`src/rtl/wolfram_ca_pkg.sv`:
```
// Shared types for the Wolfram cellular-automaton scheduler.
//   ca_state_t : scheduler FSM states
//   ca_rule_t  : 8-bit elementary-CA truth table, indexed by {left,self,right}
package wolfram_ca_pkg;

  typedef enum logic [1:0] {
    IDLE   = 2'd0,
    EVAL   = 2'd1,
    COMMIT = 2'd2,
    DONE   = 2'd3
  } ca_state_t;

  typedef logic [7:0] ca_rule_t;

endpackage

```
`src/rtl/wolfram_ca_sched_if.sv`:
```
// Control/data bundle between a requester and wolfram_ca_sched.
//   start, abort      : run request / cancel
//   rule, seed, gens  : run configuration, sampled when a run is accepted
//   busy, done, cells : run status, completion pulse, committed cell vector
// master = requester side, slave = scheduler side.
interface wolfram_ca_sched_if #(
  parameter int WIDTH = 16,
  parameter int GEN_W = 8
);
  import wolfram_ca_pkg::*;

  logic             start;
  logic             abort;
  ca_rule_t         rule;
  logic [WIDTH-1:0] seed;
  logic [GEN_W-1:0] gens;
  logic             busy;
  logic             done;
  logic [WIDTH-1:0] cells;

  modport master (
    output start, abort, rule, seed, gens,
    input  busy, done, cells
  );

  modport slave (
    input  start, abort, rule, seed, gens,
    output busy, done, cells
  );

endinterface

```
`src/rtl/wolfram_rule_lut.sv`:
```
// Single elementary-CA rule lookup (purely combinational).
//   rule    : 8-bit truth table
//   nbhd    : {left, self, right} neighbourhood, left is MSB
//   out_bit : rule[nbhd]
module wolfram_rule_lut
  import wolfram_ca_pkg::*;
(
  input  ca_rule_t   rule,
  input  logic [2:0] nbhd,
  output logic       out_bit
);

  assign out_bit = rule[nbhd];

endmodule

```
`src/rtl/wolfram_ca_sched.sv`:
```
// Sequential elementary cellular-automaton engine. One cell is evaluated per
// cycle through a single shared rule lookup into a shadow vector; the shadow
// is committed to the visible cell vector once per generation.
//   clk, rst_n : clock, asynchronous active-low reset
//   bus        : wolfram_ca_sched_if.slave (start/abort/rule/seed/gens in,
//                busy/done/cells out)
// Build option: define WOLFRAM_CA_WRAP_EN for a ring (cell WIDTH-1 and
// cell 0 are neighbours); otherwise cells beyond the edges read as 0.
module wolfram_ca_sched
  import wolfram_ca_pkg::*;
#(
  parameter int WIDTH = 16,
  parameter int GEN_W = 8
) (
  input  logic               clk,
  input  logic               rst_n,
  wolfram_ca_sched_if.slave  bus
);

  localparam int IDX_W = $clog2(WIDTH);
  localparam logic [IDX_W-1:0] IDX_LAST = IDX_W'(WIDTH - 1);

`ifdef WOLFRAM_CA_WRAP_EN
  localparam bit WRAP_EN = 1'b1;
`else
  localparam bit WRAP_EN = 1'b0;
`endif

  ca_state_t        state_q, state_d;
  ca_rule_t         rule_q, rule_d;
  logic [WIDTH-1:0] cells_q, cells_d;
  logic [WIDTH-1:0] next_q, next_d;
  logic [IDX_W-1:0] idx_q, idx_d;
  logic [GEN_W-1:0] gen_left_q, gen_left_d;
  logic             busy_q, busy_d;
  logic             done_q, done_d;

  logic left_nb, right_nb, lut_out;

  // Neighbours of cell idx: left is the higher index, right the lower one.
  always_comb begin
    left_nb  = 1'b0;
    right_nb = 1'b0;
    if (idx_q == IDX_LAST) left_nb = WRAP_EN ? cells_q[0] : 1'b0;
    else                   left_nb = cells_q[idx_q + 1'b1];
    if (idx_q == '0)       right_nb = WRAP_EN ? cells_q[WIDTH-1] : 1'b0;
    else                   right_nb = cells_q[idx_q - 1'b1];
  end

  wolfram_rule_lut u_lut (
    .rule    (rule_q),
    .nbhd    ({left_nb, cells_q[idx_q], right_nb}),
    .out_bit (lut_out)
  );

  always_comb begin
    state_d    = state_q;
    rule_d     = rule_q;
    cells_d    = cells_q;
    next_d     = next_q;
    idx_d      = idx_q;
    gen_left_d = gen_left_q;

    case (state_q)
      IDLE: begin
        // start together with abort is treated as no request.
        if (bus.start && !bus.abort) begin
          rule_d     = bus.rule;
          cells_d    = bus.seed;
          gen_left_d = bus.gens;
          idx_d      = '0;
          state_d    = (bus.gens == '0) ? DONE : EVAL;
        end
      end
      EVAL: begin
        next_d[idx_q] = lut_out;
        if (idx_q == IDX_LAST) begin
          idx_d   = '0;
          state_d = COMMIT;
        end else begin
          idx_d = idx_q + 1'b1;
        end
      end
      COMMIT: begin
        cells_d = next_q;
        idx_d   = '0;
        if (gen_left_q != '0) gen_left_d = gen_left_q - 1'b1;
        state_d = (gen_left_q <= GEN_W'(1)) ? DONE : EVAL;
      end
      DONE:    state_d = IDLE;
      default: state_d = IDLE;
    endcase

    // Abort wins over everything, including a same-cycle commit.
    if ((state_q != IDLE) && bus.abort) begin
      state_d    = IDLE;
      cells_d    = cells_q;
      gen_left_d = gen_left_q;
      idx_d      = '0;
    end

    busy_d = (state_d != IDLE);
    done_d = (state_d == DONE);
  end

  always_ff @(posedge clk or negedge rst_n) begin
    if (!rst_n) begin
      state_q    <= IDLE;
      rule_q     <= '0;
      cells_q    <= '0;
      next_q     <= '0;
      idx_q      <= '0;
      gen_left_q <= '0;
      busy_q     <= 1'b0;
      done_q     <= 1'b0;
    end else begin
      state_q    <= state_d;
      rule_q     <= rule_d;
      cells_q    <= cells_d;
      next_q     <= next_d;
      idx_q      <= idx_d;
      gen_left_q <= gen_left_d;
      busy_q     <= busy_d;
      done_q     <= done_d;
    end
  end

  assign bus.busy  = busy_q;
  assign bus.done  = done_q;
  assign bus.cells = cells_q;

endmodule

```
`src/flat_wrapper.sv`:
```
// flat-port wrapper written by rule: the top's interface ports become plain ports
module wolfram_ca_sched_flat import wolfram_ca_pkg::*;
#(
  parameter int WIDTH = 16,
  parameter int GEN_W = 8
)
  (clk, rst_n, bus_start, bus_abort, bus_rule, bus_seed, bus_gens, bus_busy, bus_done, bus_cells);
  wolfram_ca_sched_if #(.WIDTH(WIDTH), .GEN_W(GEN_W)) bus_i ();
  input  logic clk;
  input  logic rst_n;
  input wire logic [$bits(bus_i.start)-1:0] bus_start;
  input wire logic [$bits(bus_i.abort)-1:0] bus_abort;
  input wire logic [$bits(bus_i.rule)-1:0] bus_rule;
  input wire logic [$bits(bus_i.seed)-1:0] bus_seed;
  input wire logic [$bits(bus_i.gens)-1:0] bus_gens;
  output wire logic [$bits(bus_i.busy)-1:0] bus_busy;
  output wire logic [$bits(bus_i.done)-1:0] bus_done;
  output wire logic [$bits(bus_i.cells)-1:0] bus_cells;
  assign bus_i.start = bus_start;
  assign bus_i.abort = bus_abort;
  assign bus_i.rule = bus_rule;
  assign bus_i.seed = bus_seed;
  assign bus_i.gens = bus_gens;
  assign bus_busy = bus_i.busy;
  assign bus_done = bus_i.done;
  assign bus_cells = bus_i.cells;
  wolfram_ca_sched #(.WIDTH(WIDTH), .GEN_W(GEN_W)) u_core (.clk(clk), .rst_n(rst_n), .bus(bus_i));
endmodule
```
`config.mk`:
```
export PLATFORM = ihp-sg13g2
export DESIGN_NAME = wolfram_ca_sched_flat
export DESIGN_NICKNAME = d
export VERILOG_FILES = /design/src/rtl/wolfram_ca_pkg.sv /design/src/rtl/wolfram_ca_sched_if.sv /design/src/rtl/wolfram_rule_lut.sv /design/src/rtl/wolfram_ca_sched.sv /design/src/flat_wrapper.sv
export SDC_FILE = /design/constraint.sdc
export NUM_CORES = 1
export LEC_CHECK = 0
export ABC_AREA = 0
export BUFFER_PORTS_ARGS = -buffer_cell sg13g2_buf_2
export CAP_MARGIN = 10
export CORE_AREA = 17 17 119 122
export CTS_CLUSTER_DIAMETER = 120
export DETAILED_ROUTE_END_ITERATION = 8
export DIE_AREA = 0 0 136 139
export GPL_TIMING_DRIVEN = 0
export PLACE_DENSITY = 0.82
export REMOVE_ABC_BUFFERS = 1
export SLEW_MARGIN = 25
export SYNTH_ARGS = -nofsm -noshare
export SYNTH_HDL_FRONTEND = slang
export SYNTH_SLANG_ARGS = --single-unit
```
`constraint.sdc`:
```
create_clock -name clk -period 2.1 [get_ports clk]
set_input_delay 0.315 -clock clk [delete_from_list [all_inputs] [get_ports clk]]
set_output_delay 0.315 -clock clk [all_outputs]
set_load 0.05 [all_outputs]
```
`ihp-sg13g2_excerpts/config.mk`:
```
# From ihp-sg13g2/config.mk (excerpt)
# A value set with ?= is a default, which the design's own settings replace.
export DONT_USE_CELLS += \
sg13g2_lgcp_1 \
sg13g2_sighold \
sg13g2_slgcp_1 \
sg13g2_dfrbp_2
export IO_PLACER_V ?= Metal2
export IO_PLACER_H ?= Metal3
export MIN_ROUTING_LAYER    ?= Metal2
export MAX_ROUTING_LAYER    ?= Metal5
```
`ihp-sg13g2_excerpts/tech.lef`:
```
# From ihp-sg13g2/lef/sg13g2_tech.lef (excerpt)
LAYER Metal2
  TYPE ROUTING ;
  DIRECTION VERTICAL ;
  PITCH 0.48 ;
  WIDTH 0.20 ;
END Metal2
LAYER Metal3
  TYPE ROUTING ;
  DIRECTION HORIZONTAL ;
  PITCH 0.42 ;
  WIDTH 0.20 ;
END Metal3
LAYER Metal4
  TYPE ROUTING ;
  DIRECTION VERTICAL ;
  PITCH 0.48 ;
  WIDTH 0.20 ;
END Metal4
LAYER Metal5
  TYPE ROUTING ;
  DIRECTION HORIZONTAL ;
  PITCH 0.42 ;
  WIDTH 0.20 ;
END Metal5
# From ihp-sg13g2/lef/sg13g2_stdcell.lef (excerpt)
SITE CoreSite
  CLASS CORE ;
  SIZE 0.48 BY 3.78 ;
END CoreSite
```
`ihp-sg13g2_excerpts/setRC.tcl`:
```
# From ihp-sg13g2/setRC.tcl (excerpt)
# Resistance in kohm and capacitance in pF, per um of wire. Final timing uses extracted values instead.
set_layer_rc -layer Metal2 -resistance 2.53519E-03 -capacitance 1.69121E-04
set_layer_rc -layer Metal3 -resistance 1.54329E-03 -capacitance 1.82832E-04
set_layer_rc -layer Metal4 -resistance 6.31424E-04 -capacitance 1.66454E-04
set_layer_rc -layer Metal5 -resistance 6.84051E-04 -capacitance 8.57431E-05
set_wire_rc -signal -resistance 2.07259E-03 -capacitance 1.73072E-04
set_wire_rc -clock -resistance 2.48603E-03 -capacitance 1.44812E-04
```
`ihp-sg13g2_excerpts/cells.lib`:
```
/* Parts of the Liberty data used for synthesis and timing (excerpt, values as in the source). It
   holds, for a selection of cell families, the type with the most total area after synthesis (run
   1). It also covers part of the worst setup path after layout (run 1). Some of that path's arcs
   have their delay table, in full. Other cells, attributes and tables are omitted. */
/* ihp-sg13g2/lib/sg13g2_stdcell_typ_1p20V_25C.lib */
library (sg13g2_stdcell_typ_1p20V_25C) {
  delay_model : table_lookup;
  capacitive_load_unit (1,pf);
  leakage_power_unit : "1pW";
  time_unit : "1ns";
  voltage_unit : "1V";
  input_threshold_pct_fall : 50;
  input_threshold_pct_rise : 50;
  nom_temperature : 25;
  nom_voltage : 1.2;
  output_threshold_pct_fall : 50;
  output_threshold_pct_rise : 50;
  slew_lower_threshold_pct_fall : 20;
  slew_lower_threshold_pct_rise : 20;
  slew_upper_threshold_pct_fall : 80;
  slew_upper_threshold_pct_rise : 80;
  operating_conditions (sg13g2_stdcell_typ_1p20V_25C) {
    process : 1;
    temperature : 25;
    voltage : 1.2;
  }
  lu_table_template (TIMING_DELAY_7x7ds1) {
    variable_1 : input_net_transition;
    variable_2 : total_output_net_capacitance;
  }
  cell (sg13g2_a21oi_1) {
    area : 9.072;
    cell_leakage_power : 114.477;
    pin (Y) {
      direction : "output";
      function : "!((A1*A2)+B1)";
      max_capacitance : 0.3;
      timing () {
        related_pin : "A2";
        timing_sense : negative_unate;
        timing_type : combinational;
        cell_rise (TIMING_DELAY_7x7ds1) {
          index_1 ("0.0186, 0.0966, 0.174, 0.3294, 0.6408, 1.263, 2.5074");
          index_2 ("0.001, 0.0234, 0.039, 0.0648, 0.108, 0.18, 0.3");
          values ( \
            "0.0549455, 0.186451, 0.276798, 0.42621, 0.675843, 1.09195, 1.7847", \
            "0.0831245, 0.219637, 0.310125, 0.459486, 0.709508, 1.12567, 1.81979", \
            "0.100136, 0.247476, 0.338835, 0.488364, 0.738427, 1.15533, 1.84734", \
            "0.12236, 0.296557, 0.393826, 0.546295, 0.796906, 1.21322, 1.90683", \
            "0.149599, 0.375366, 0.487611, 0.654506, 0.914106, 1.33362, 2.02739", \
            "0.180584, 0.486707, 0.627909, 0.826543, 1.11728, 1.56075, 2.26428", \
            "0.221985, 0.635455, 0.826465, 1.08257, 1.43728, 1.94731, 2.70578" \
          );
        }
      }
    }
    pin (A1) {
      direction : "input";
      capacitance : 0.00301392;
    }
    pin (A2) {
      direction : "input";
      capacitance : 0.00304949;
    }
    pin (B1) {
      direction : "input";
      capacitance : 0.00287829;
    }
  }
  cell (sg13g2_dfrbpq_1) {
    area : 48.9888;
    cell_leakage_power : 510.516;
    pin (Q) {
      direction : "output";
      function : "IQ";
      max_capacitance : 0.3;
    }
    pin (CLK) {
      direction : "input";
      capacitance : 0.00276968;
    }
    pin (D) {
      direction : "input";
      capacitance : 0.00141962;
    }
    pin (RESET_B) {
      direction : "input";
      capacitance : 0.00508666;
    }
    ff (IQ,IQN) {
      clear : "RESET_B'";
      clocked_on : "CLK";
      next_state : "D";
    }
  }
  cell (sg13g2_mux2_1) {
    area : 18.144;
    cell_leakage_power : 246.339;
    pin (X) {
      direction : "output";
      function : "(!S*A0)+(S*A1)";
      max_capacitance : 0.3;
    }
    pin (A0) {
      direction : "input";
      capacitance : 0.00278055;
    }
    pin (A1) {
      direction : "input";
      capacitance : 0.00288461;
    }
    pin (S) {
      direction : "input";
      capacitance : 0.00505031;
    }
  }
  cell (sg13g2_nor2_1) {
    area : 7.2576;
    cell_leakage_power : 82.9235;
    pin (Y) {
      direction : "output";
      function : "!(A+B)";
      max_capacitance : 0.3;
      timing () {
        related_pin : "A";
        timing_sense : negative_unate;
        timing_type : combinational;
        cell_rise (TIMING_DELAY_7x7ds1) {
          index_1 ("0.0186, 0.0966, 0.174, 0.3294, 0.6408, 1.263, 2.5074");
          index_2 ("0.001, 0.0234, 0.039, 0.0648, 0.108, 0.18, 0.3");
          values ( \
            "0.0419479, 0.172917, 0.262696, 0.410879, 0.65908, 1.07259, 1.76256", \
            "0.0656106, 0.20404, 0.294121, 0.442904, 0.691418, 1.10509, 1.79543", \
            "0.078468, 0.231196, 0.322426, 0.471306, 0.720053, 1.13415, 1.82326", \
            "0.0942048, 0.278964, 0.376611, 0.528871, 0.778382, 1.19248, 1.88214", \
            "0.113173, 0.354733, 0.468592, 0.635964, 0.89528, 1.31255, 2.0027", \
            "0.138483, 0.462657, 0.607311, 0.806095, 1.09842, 1.54006, 2.23976", \
            "0.171975, 0.607649, 0.801928, 1.06065, 1.41535, 1.92632, 2.68189" \
          );
        }
      }
    }
    pin (A) {
      direction : "input";
      capacitance : 0.00304068;
    }
    pin (B) {
      direction : "input";
      capacitance : 0.00291906;
    }
  }
}
```
== Cells and area after synthesis (run 1), for the excerpt's cell types ==
{| class="wikitable"
|+ Cells by type
! cell !! count !! area (um^2)
|-
| dfrbpq_1 || 56 || 2,743.4
|-
| mux2_1 || 32 || 580.6
|-
| a21oi_1 || 46 || 417.3
|-
| nor2_1 || 37 || 268.5
|-
| other types (24) || 167 || 1,794.2
|-
| all cells || 338 || 5,804.0
|}

== Slew, load and delay along the final worst setup path (run 1) ==
With extracted wires. A load is pins plus wire; the timer also models wire resistance, so a delay can differ from the table's value at that load.

* Path type: reg-to-reg
* Clock arrival at the launching flip-flop: 0.2300 ns

{| class="wikitable"
|+ Arcs
! cell !! pins !! edge in and out !! input wire delay (ns) !! input slew (ns) !! output load (pF) !! cell delay (ns)
|-
| dfrbpq_1 || CLK->Q || rise->fall || 0.0000 || 0.0475 || 0.0330 || 0.2442
|-
| nor2_1 || A->Y || fall->rise || 0.0004 || 0.1066 || 0.0151 || 0.1557
|-
| nand2_1 || A->Y || rise->fall || 0.0001 || 0.1436 || 0.0166 || 0.1485
|-
| buf_1 || A->X || fall->fall || 0.0002 || 0.1244 || 0.0549 || 0.2199
|-
| a21oi_1 || A2->Y || fall->rise || 0.0002 || 0.1742 || 0.0172 || 0.2063
|-
| buf_1 || A->X || rise->rise || 0.0001 || 0.1730 || 0.0363 || 0.2058
|-
| buf_1 || A->X || rise->rise || 0.0006 || 0.1541 || 0.0407 || 0.2131
|-
| nor2b_2 || B_N->Y || rise->rise || 0.0004 || 0.1711 || 0.0328 || 0.2353
|-
| a21o_1 || A1->X || rise->rise || 0.0003 || 0.1518 || 0.0060 || 0.1509
|-
| o21ai_1 || B1->Y || rise->fall || 0.0001 || 0.0417 || 0.0058 || 0.0583
|}

* Arrival: 2.0705 ns
* Required time: 2.2135 ns
* Slack: 0.1430 ns

==> metrics.txt, run 1 <==
Worst Max-Slew Pin Slew 0.300 ns; Detailed Place HPWL 9280 um; Wirelength per Cell 28.1 um; Pre-Repair DR Iteration Count 4; status finished clean; Ys Warns 1; reg2reg end u_core.gen_left_q[7]; Initial Utilization 56.2%; Starting DRT DRC Count 227; Cells after Synth 338; initial antenna violation count 0; Vias/cell 6.55; # Max-Cap Violations 0; CP Buf/Inv Count 3; grt ovf 0; Die Width 136 um; core area 10300 um2; worst slack, placed -0.0206 ns; port bufs 53; Unique masters post-synth 28; Worst R2R Path Depth 9; die area 18900 um2; synthesized flop and latch total 56; Clock Latency Late Sink 0.24 ns; GPL Wtd Cong 0.485; Pleak 276 nW; cell area power density 408 nW/um2; Total Power 2.64 mW; FMAX 511 MHz; fraction of layout instances using a drive strength above 1 16.0%; I/O pin total 54; worst hold start bus_rule[1]; family with the most delay on the worst path buffers and inverters; Slew HR 88.0%; Worst Path Arrival 2.07 ns; max-fanout violation count 0; RR Startpoint u_core.state_q[0]; max-slew violation count 0; die height 139 um; type of origin of the critical path flop; Root Buffer buf_4; number of global-route vias before repair 2750; Synth top area share 47.3%; antenna cell count 0; Metal2 Wirelength 6330 um; CP required 2.21 ns; Critical path origin u_core.state_q[0]; Reg clk slew, reported paths 0.05 ns; DR DRC count 0; tap cells 0; # nets final 456; fin util 62.7%; Routed Wire Length 11800 um; critical path capture point type flop; CP dominant cell by count buf_1; post-route setup slack 0.143 ns; final-layout fill cell count 530; Sink Count 56; CTS max path bufs 2; most frequent cells in the layout buf_2 (56), dfrbpq_1 (56), a21oi_1 (46); CP max FO 8; H-tree lvl count 3; RSZ-0062 raised after global routing no; post-layout instance area 6480 um2; largest net degree at the start of global routing 9; Hold Path End u_core.rule_q[1]; placement-stage cell area 6330 um2; fin crit period 1.96 ns; Post-CTS Hold Buffers 0; total CTS buffers 9; Metal4 wire len 461 um; maximum vdd drop 2.74 mV; Yosys top cell by area dfrbpq_1; row cnt 27; Syn Area/Cell 17.2 um2; Area Overhead vs Synth 11.7%; Tot GR Track Use 8.49%; Worst path max stage delay 0.24 ns; final hold vios 0; register area share after synthesis 47.3%; crit path kind reg -> reg; Mapped Area 5800 um2; DR WL Metal3 4960 um; register-to-register setup slack 0.14 ns; clk_skew 0.00602 ns; Final setup viols 0; Fin Hold WS 0.270 ns; period utilisation layout 93.2%; Synth area leaders dfrbpq_1 (47%), mux2_1 (10%), a21oi_1 (7.2%); DR vias 2739; Antenna Nets Post-Route 0; critical path cell sequence nor2_1, nand2_1, buf_1, a21oi_1, buf_1, buf_1, nor2b_2, a21o_1, o21ai_1; CTS tree done; Hold Path Class in -> reg; critical path's slowest cell dfrbpq_1; first-pass GRT wire length 18000 um; Hold Path Depth 2
## Yosys cell counts (all sizes together)
| cell | count |
|---|---|
| nand3 | 8 |
| a221oi | 1 |
| buf | 21 |
| a22oi | 7 |
| o21ai | 28 |
| or2 | 2 |
| dfrbpq | 56 |
| nand2b | 6 |
| nor3 | 10 |
| nor2b | 10 |
| nand3b | 1 |
| nor2 | 37 |
| a21oi | 46 |
| nand4 | 2 |
| nor4 | 3 |
| mux4 | 9 |
| mux2 | 32 |
| or3 | 2 |
| nand2 | 18 |
| and3 | 1 |
| inv | 13 |
| xor2 | 1 |
| a21o | 3 |
| and2 | 21 |
## where the power goes
part           internal [mW]  total, mW  switching, mW
registers               1.62       1.72         0.0921
clock network          0.158      0.384          0.225
logic                  0.232      0.543          0.311
total                   2.02       2.64          0.628
## state kept, by name, summed over array words and instances, names as in the netlist
signal,flops
u_core.state_q,2
u_core.next_q,16
u_core.bus.done,1
u_core.gen_left_q,8
u_core.bus.cells,16
u_core.rule_q,8
u_core.bus.busy,1
u_core.idx_q,4
## through the flow
stage,setup TNS [ns],instances
after floorplan,-0.820,317
after global placement,-16.69,370
after CTS,0,417
after detailed placement,-0.0206,408
final,0,418
after global routing,0,418
## worst max-delay path by stage
stage	endpoint	cells after the start
after floorplan	u_core.gen_left_q[2]	5
after global placement	u_core.gen_left_q[6]	5
after detailed placement	u_core.gen_left_q[7]	10
after CTS	u_core.next_q[10]	10
after global routing	u_core.gen_left_q[7]	9
final	u_core.gen_left_q[7]	9
## area by class of cell
type	count	area, um2	area share (%)
timing repair buffer	92	769	11.9
multi-input combinational	248	2770	42.7
sequential	56	2740	42.3
inverter	13	70.8	1.09
clock buffer	9	131	2.02
## logic make-up after synthesis
logic type             after synthesis  share of synthesized area [%]
AND/OR/NAND/NOR                    121                           17.6
AO/OA/AOI/OAI                       85                           13.8
flip-flops                          56                           47.3
multiplexers                        41                           15.9
buffers and inverters               34                           5.19
XOR/XNOR                             1                          0.250
## per-layer routing
metal	global-route usage (%)	share of wire, %
Metal2	21.9	54
Metal4	0	3.9
Metal5	0	0
Metal3	12.9	42
## repair_timing
action | in CTS | in global routing
setup buffers | 0 | 1
setup endpoints to repair | 0 | 15
resized for setup | 0 | 5
(Power assumes the default switching activity.)
==> run 2, diff against run 1 <==
Settings changed: CORE_AREA 17 17 119 122 to 17 17 124 127, DIE_AREA 0 0 136 139 to 0 0 141 144, PLACE_DENSITY 0.82 to 0.78, REMOVE_ABC_BUFFERS 1 to not set.
Clock period 2.1 ns to 1.65 ns, I/O delays scaled along.
==> run 2 against run 1 <==
  * The run now ends with negative setup slack unresolved
  * Final area up 6.5%
  * Die area up 7.4%
  * Cell count rose by 4.5%
  * Count of clock-buffer cells in the layout unchanged
  * Critical path depth fell by 1
  * Sequential cell count unchanged
  * First-iteration DRC count is 2.2% lower
  * Clock power grew 28%
  * Combinational power increased by 67%
  * Non-clock buffer count up 19
  * Clock skew fell by 0.00053 ns
  * Setup slack lost 0.19 ns
  * Largest cell class unchanged
  * Largest power group unchanged
  * Highest routed layer is now Metal5
==> metrics.txt, run 2 (synthesized netlist as in run 1, its figures left out) <==
total CTS buffers 9 (unchanged); Hold Path Class in -> reg; die height 144 um (+3.6%); die area 20300 um2 (+7.4%); GPL Wtd Cong 0.485 (-0.10%); DR vias 2923 (+6.7%); grt ovf 0 (unchanged); most frequent cells in the layout buf_2 (65), dfrbpq_1 (54), a21oi_1 (46); Starting DRT DRC Count 222 (-2.2%); Final setup viols 15 (+15); Detailed Place HPWL 9900 um (+6.6%); Wirelength per Cell 29.8 um (+6.1%); tap cells 0 (unchanged); Antenna Nets Post-Route 0 (unchanged); Initial Utilization 51.5% (-4.7 points); period utilisation layout 103% (+9.5 points); Die Width 141 um (+3.7%); Slew HR 86.4% (-1.7 points); initial antenna violation count 0 (unchanged); FMAX 590 MHz (+15%); row cnt 28 (+3.7%); fin util 61.2% (-1.5 points); fin crit period 1.69 ns (-0.263 ns); # Max-Cap Violations 0 (unchanged); type of origin of the critical path flop; number of global-route vias before repair 2983 (+8.5%); worst slack, placed -0.621 ns (-0.601 ns); Worst R2R Path Depth 8 (-1); Sink Count 56 (unchanged); register-to-register setup slack -0.04 ns (-0.19 ns); first-pass GRT wire length 20200 um (+12%); crit path kind reg -> reg; CTS max path bufs 2 (unchanged); max-fanout violation count 0 (unchanged); largest net degree at the start of global routing 9 (unchanged); core area 11300 um2 (+9.1%); status finished, violations left; failing checks negative setup slack; Pre-Repair DR Iteration Count 4 (unchanged); Reg clk slew, reported paths 0.05 ns (about the same); Hold Path Depth 2 (unchanged); Worst Path Arrival 1.82 ns (-0.25 ns); CP max FO 7 (-1); DR DRC count 0 (unchanged); Vias/cell 6.69 (+2.1%); fraction of layout instances using a drive strength above 1 21.5% (+5.5 points); Post-Syn Nets 374; RSZ-0062 raised after global routing yes; critical path capture point type flop; commonest non-fill, non-tap cell in the layout buf_2; reg2reg end u_core.next_q[15]; port bufs 53 (unchanged); antenna cell count 0 (unchanged); Clock Latency Late Sink 0.24 ns (about the same); I/O pin total 54 (unchanged); Root Buffer buf_4; Worst Max-Slew Pin Slew 0.342 ns (+0.0417 ns); Hold Path End u_core.rule_q[3]; post-route setup slack -0.0444 ns (-0.187 ns); Total Power 3.59 mW (+36%); DR WL Metal3 5270 um (+6.1%); CP required 1.78 ns (-0.43 ns); Metal2 Wirelength 7110 um (+12%); # nets final 475 (+4.2%); max-slew violation count 0 (unchanged); Pleak 320 nW (+16%); maximum vdd drop 9.71 mV (+250%); Routed Wire Length 13000 um (+11%); Area Overhead vs Synth 19.0%; worst hold start bus_rule[3]; clk_skew 0.00549 ns (-0.000532 ns); CTS tree done; final hold vios 0 (unchanged); cell area power density 520 nW/um2 (+28%); H-tree lvl count 3 (unchanged); RR Startpoint u_core.idx_q[2]; Metal4 wire len 648 um (+41%); Tot GR Track Use 8.83% (+0.34 points)
==> run 2: cell type report <==
| type | instances | area [um2] |
|---|---|---|
| fill | 577 | 4370 |
| multi-input combinational | 248 | 2790 |
| sequential | 56 | 2750 |
| timing repair buffer | 92 | 980 |
| buffer | 19 | 187 |
| clock buffer | 9 | 131 |
| inverter | 13 | 70.8 |
==> run 2: metrics by stage <==
| stage | setup TNS, ns | hold slack [ns] | area, um2 | cells |
|---|---|---|---|---|
| finish | -0.462 | 0.193 | 6910 | 437 |
| global route | -1.33 | 0.167 | 6910 | 437 |
| CTS | -0.391 | 0.182 | 6820 | 435 |
| detailed placement | -7.56 | 0.284 | 6500 | 421 |
| global placement | -0.530 | 0.276 | 6290 | 391 |
| floorplan | 0 | 0.262 | 5800 | 338 |
==> run 2: repair_timing <==
item                       CTS  global route
pin swaps                    3             0
setup endpoints to repair   19            36
hold buffers                 0             0
gates resized for setup     30            15
setup buffers                7             2
==> run 2: where the power goes <==
group	switching, mW	internal (mW)
clock	0.291	0.201
combinational	0.451	0.455
sequential	0.125	2.07
total	0.867	2.73
==> run 2: how the worst max path moves through the flow <==
stage	startpoint	endpoint	cells after the start
floorplan	u_core.bus.cells[10]	u_core.next_q[10]	6
global placement	u_core.idx_q[2]	u_core.next_q[6]	7
detailed placement	u_core.idx_q[0]	u_core.next_q[12]	12
CTS	u_core.idx_q[2]	u_core.next_q[9]	8
global route	u_core.idx_q[2]	u_core.next_q[15]	8
finish	u_core.idx_q[2]	u_core.next_q[15]	8
==> run 2: critical path, cell delays in order, from the launching register on <==
cell and delay, ns:
dfrbpq_2 0.22, buf_16 0.09, mux4_1 0.23, mux4_1 0.28
mux2_1 0.17, mux4_1 0.27, buf_1 0.12, buf_8 0.09
mux2_1 0.11
==> run 2: metal layers <==
| metal | vias to the layer above | part of all wire [%] | global-route usage (%) |
|---|---|---|---|
| Metal2 | 1348 | 55 | 23.8 |
| Metal5 | - | 0.11 | 0 |
| Metal1 | 1441 | - | - |
| Metal4 | 2 | 5.0 | 0.243 |
| Metal3 | 132 | 40 | 12.4 |
==> run 3, diff against run 2 <==
Settings changed: MAX_ROUTING_LAYER set to Metal4.
==> run 3 against run 2 <==
  * The flow still finishes with violations (negative setup slack)
  * Final area unchanged
  * Count of clock-buffer cells in the layout unchanged
  * First-iteration DRC count up 9.9%
  * Setup slack better by 0.0026 ns
  * Critical endpoint unchanged
  * Largest cell class unchanged
  * Largest power group unchanged
  * Highest routed layer is now Metal4
==> metrics.txt, run 3 (synthesized netlist as in run 1, its figures left out) <==
Initial Utilization 51.5% (unchanged); Slew HR 86.1% (-0.21 points); Critical path origin u_core.idx_q[2]; # nets final 475 (unchanged); RSZ-0062 raised after global routing yes; largest net degree at the start of global routing 9 (unchanged); Area Overhead vs Synth 19.0% (unchanged); Metal2 Wirelength 6790 um (-4.5%); Post-Syn Nets 374 (unchanged); number of global-route vias before repair 2999 (+0.54%); RR Startpoint u_core.idx_q[2]; cell area power density 519 nW/um2 (-0.22%); Routed Wire Length 13000 um (-0.43%); die height 144 um (unchanged); first-pass GRT wire length 20200 um (+0.28%); grt ovf 0 (unchanged); Vias/cell 6.67 (-0.31%); initial antenna violation count 0 (unchanged); H-tree lvl count 3 (unchanged); port bufs 53 (unchanged); critical path capture point type flop; placement-stage cell area 6500 um2 (unchanged); Pre-Repair DR Iteration Count 4 (unchanged); post-layout instance area 6910 um2 (unchanged); status finished, violations left; worst hold start bus_rule[7]; Total Power 3.58 mW (-0.22%); Post-CTS Hold Buffers 0 (unchanged); area used by multi-input combinational logic 2790 um2 (unchanged); row cnt 28 (unchanged); post-route setup slack -0.0418 ns (+0.00264 ns); die area 20300 um2 (unchanged); failing checks negative setup slack; Final setup viols 15 (unchanged); Reg clk slew, reported paths 0.05 ns (about the same); Sink Count 56 (unchanged); DR DRC count 0 (unchanged); Worst Path Arrival 1.81 ns (about the same); antenna cell count 0 (unchanged); Post-Layout Cell Count 437 (unchanged); total CTS buffers 9 (unchanged); FMAX 591 MHz (+0.16%); Fin Hold WS 0.203 ns (+0.0102 ns); Worst Max-Slew Pin Slew 0.347 ns (+0.00531 ns); Die Width 141 um (unchanged); Antenna Nets Post-Route 0 (unchanged); Hold Path Class in -> reg; type of origin of the critical path flop; max-fanout violation count 0 (unchanged); Metal4 wire len 936 um (+44%); CP max FO 7 (unchanged); Reg area 2750 um2 (unchanged); I/O pin total 54 (unchanged); CTS tree done; final hold vios 0 (unchanged); commonest non-fill, non-tap cell in the layout buf_2; DR WL Metal3 5260 um (-0.15%); Root Buffer buf_4; Tot GR Track Use 12.2% (+3.4 points); core area 11300 um2 (unchanged); Pleak 320 nW (unchanged); CTS max path bufs 2 (unchanged); fraction of layout instances using a drive strength above 1 21.5% (unchanged); crit path kind reg -> reg; fin crit period 1.69 ns (-0.00264 ns); period utilisation layout 103% (-0.16 points); Starting DRT DRC Count 244 (+9.9%); CP required 1.77 ns (about the same); Clock Latency Late Sink 0.24 ns (about the same); clk_skew 0.00587 ns (+0.000386 ns); Detailed Place HPWL 9900 um (unchanged); final-layout fill cell count 577 (unchanged); Wirelength per Cell 29.7 um (-0.43%); DR vias 2914 (-0.31%); # Max-Cap Violations 0 (unchanged); worst slack, placed -0.621 ns (unchanged); tap cells 0 (unchanged); most frequent cells in the layout buf_2 (65), dfrbpq_1 (54), a21oi_1 (46); maximum vdd drop 9.71 mV (about the same); max-slew violation count 0 (unchanged); DP Cell Count 421 (unchanged); GPL Wtd Cong 0.598 (+23%)
==> run 3: cell counts in the layout (fill, tap and decap cells not counted) <==
No cell type changed its count.
==> run 3: repair_timing <==
action,in CTS,in global routing
pin swaps,3,0
gates resized for setup,30,15
setup buffers,7,2
endpoints found under the setup margin,19,36
==> run 3: power breakdown <==
part	switching (mW)	internal [mW]
Combinational	0.453	0.455
Sequential	0.125	2.07
Clock	0.281	0.201
==> run 3: path summary, 6_finish.rpt <==
| path | endpoint | slack (ns) | cells past startpoint |
|---|---|---|---|
| max | u_core.next_q[15] | -0.04 | 8 |
| min | u_core.rule_q[7] | 0.20 | 2 |
| max reg2reg | u_core.next_q[15] | -0.04 | 8 |
| min reg2reg | u_core.next_q[0] | 0.29 | 2 |
| max in group asynchronous | u_core.bus.cells[4] | 0.79 | 4 |
| min in group asynchronous | u_core.next_q[8] | 0.56 | 3 |
==> run 3: final cells by class <==
cell class	instances	share of cell area, %
plain buffers	19	2.71
multi-input cells	248	40.4
repair buffers	92	14.2
clock buffers	9	1.89
flip-flops and latches	56	39.8
inverters	13	1.02
==> run 3: worst max-delay path: stages, from the launching register on <==
cell,delay [ns]
dfrbpq_2,0.22
buf_16,0.09
mux4_1,0.23
mux4_1,0.28
mux2_1,0.16
mux4_1,0.27
buf_1,0.12
buf_8,0.09
mux2_1,0.11
==> run 3: stage by stage <==
step / TNS (ns) / utilization [%]
2_1_floorplan: 0 / -
3_3_place_gp: -0.530 / 55.7
3_5_place_dp: -7.56 / 57.7
4_1_cts: -0.391 / 60.5
5_1_grt: -1.33 / 61.2
6_report: -0.439 / 61.2
==> run 3: routing by layer <==
| metal | GRT usage [%] | up-vias | part of all wire (%) |
|---|---|---|---|
| Metal5 | - | - | 0 |
| Metal4 | 0.243 | 0 | 7.2 |
| Metal1 | - | 1439 | - |
| Metal2 | 23.8 | 1340 | 52 |
| Metal3 | 12.5 | 135 | 40 |
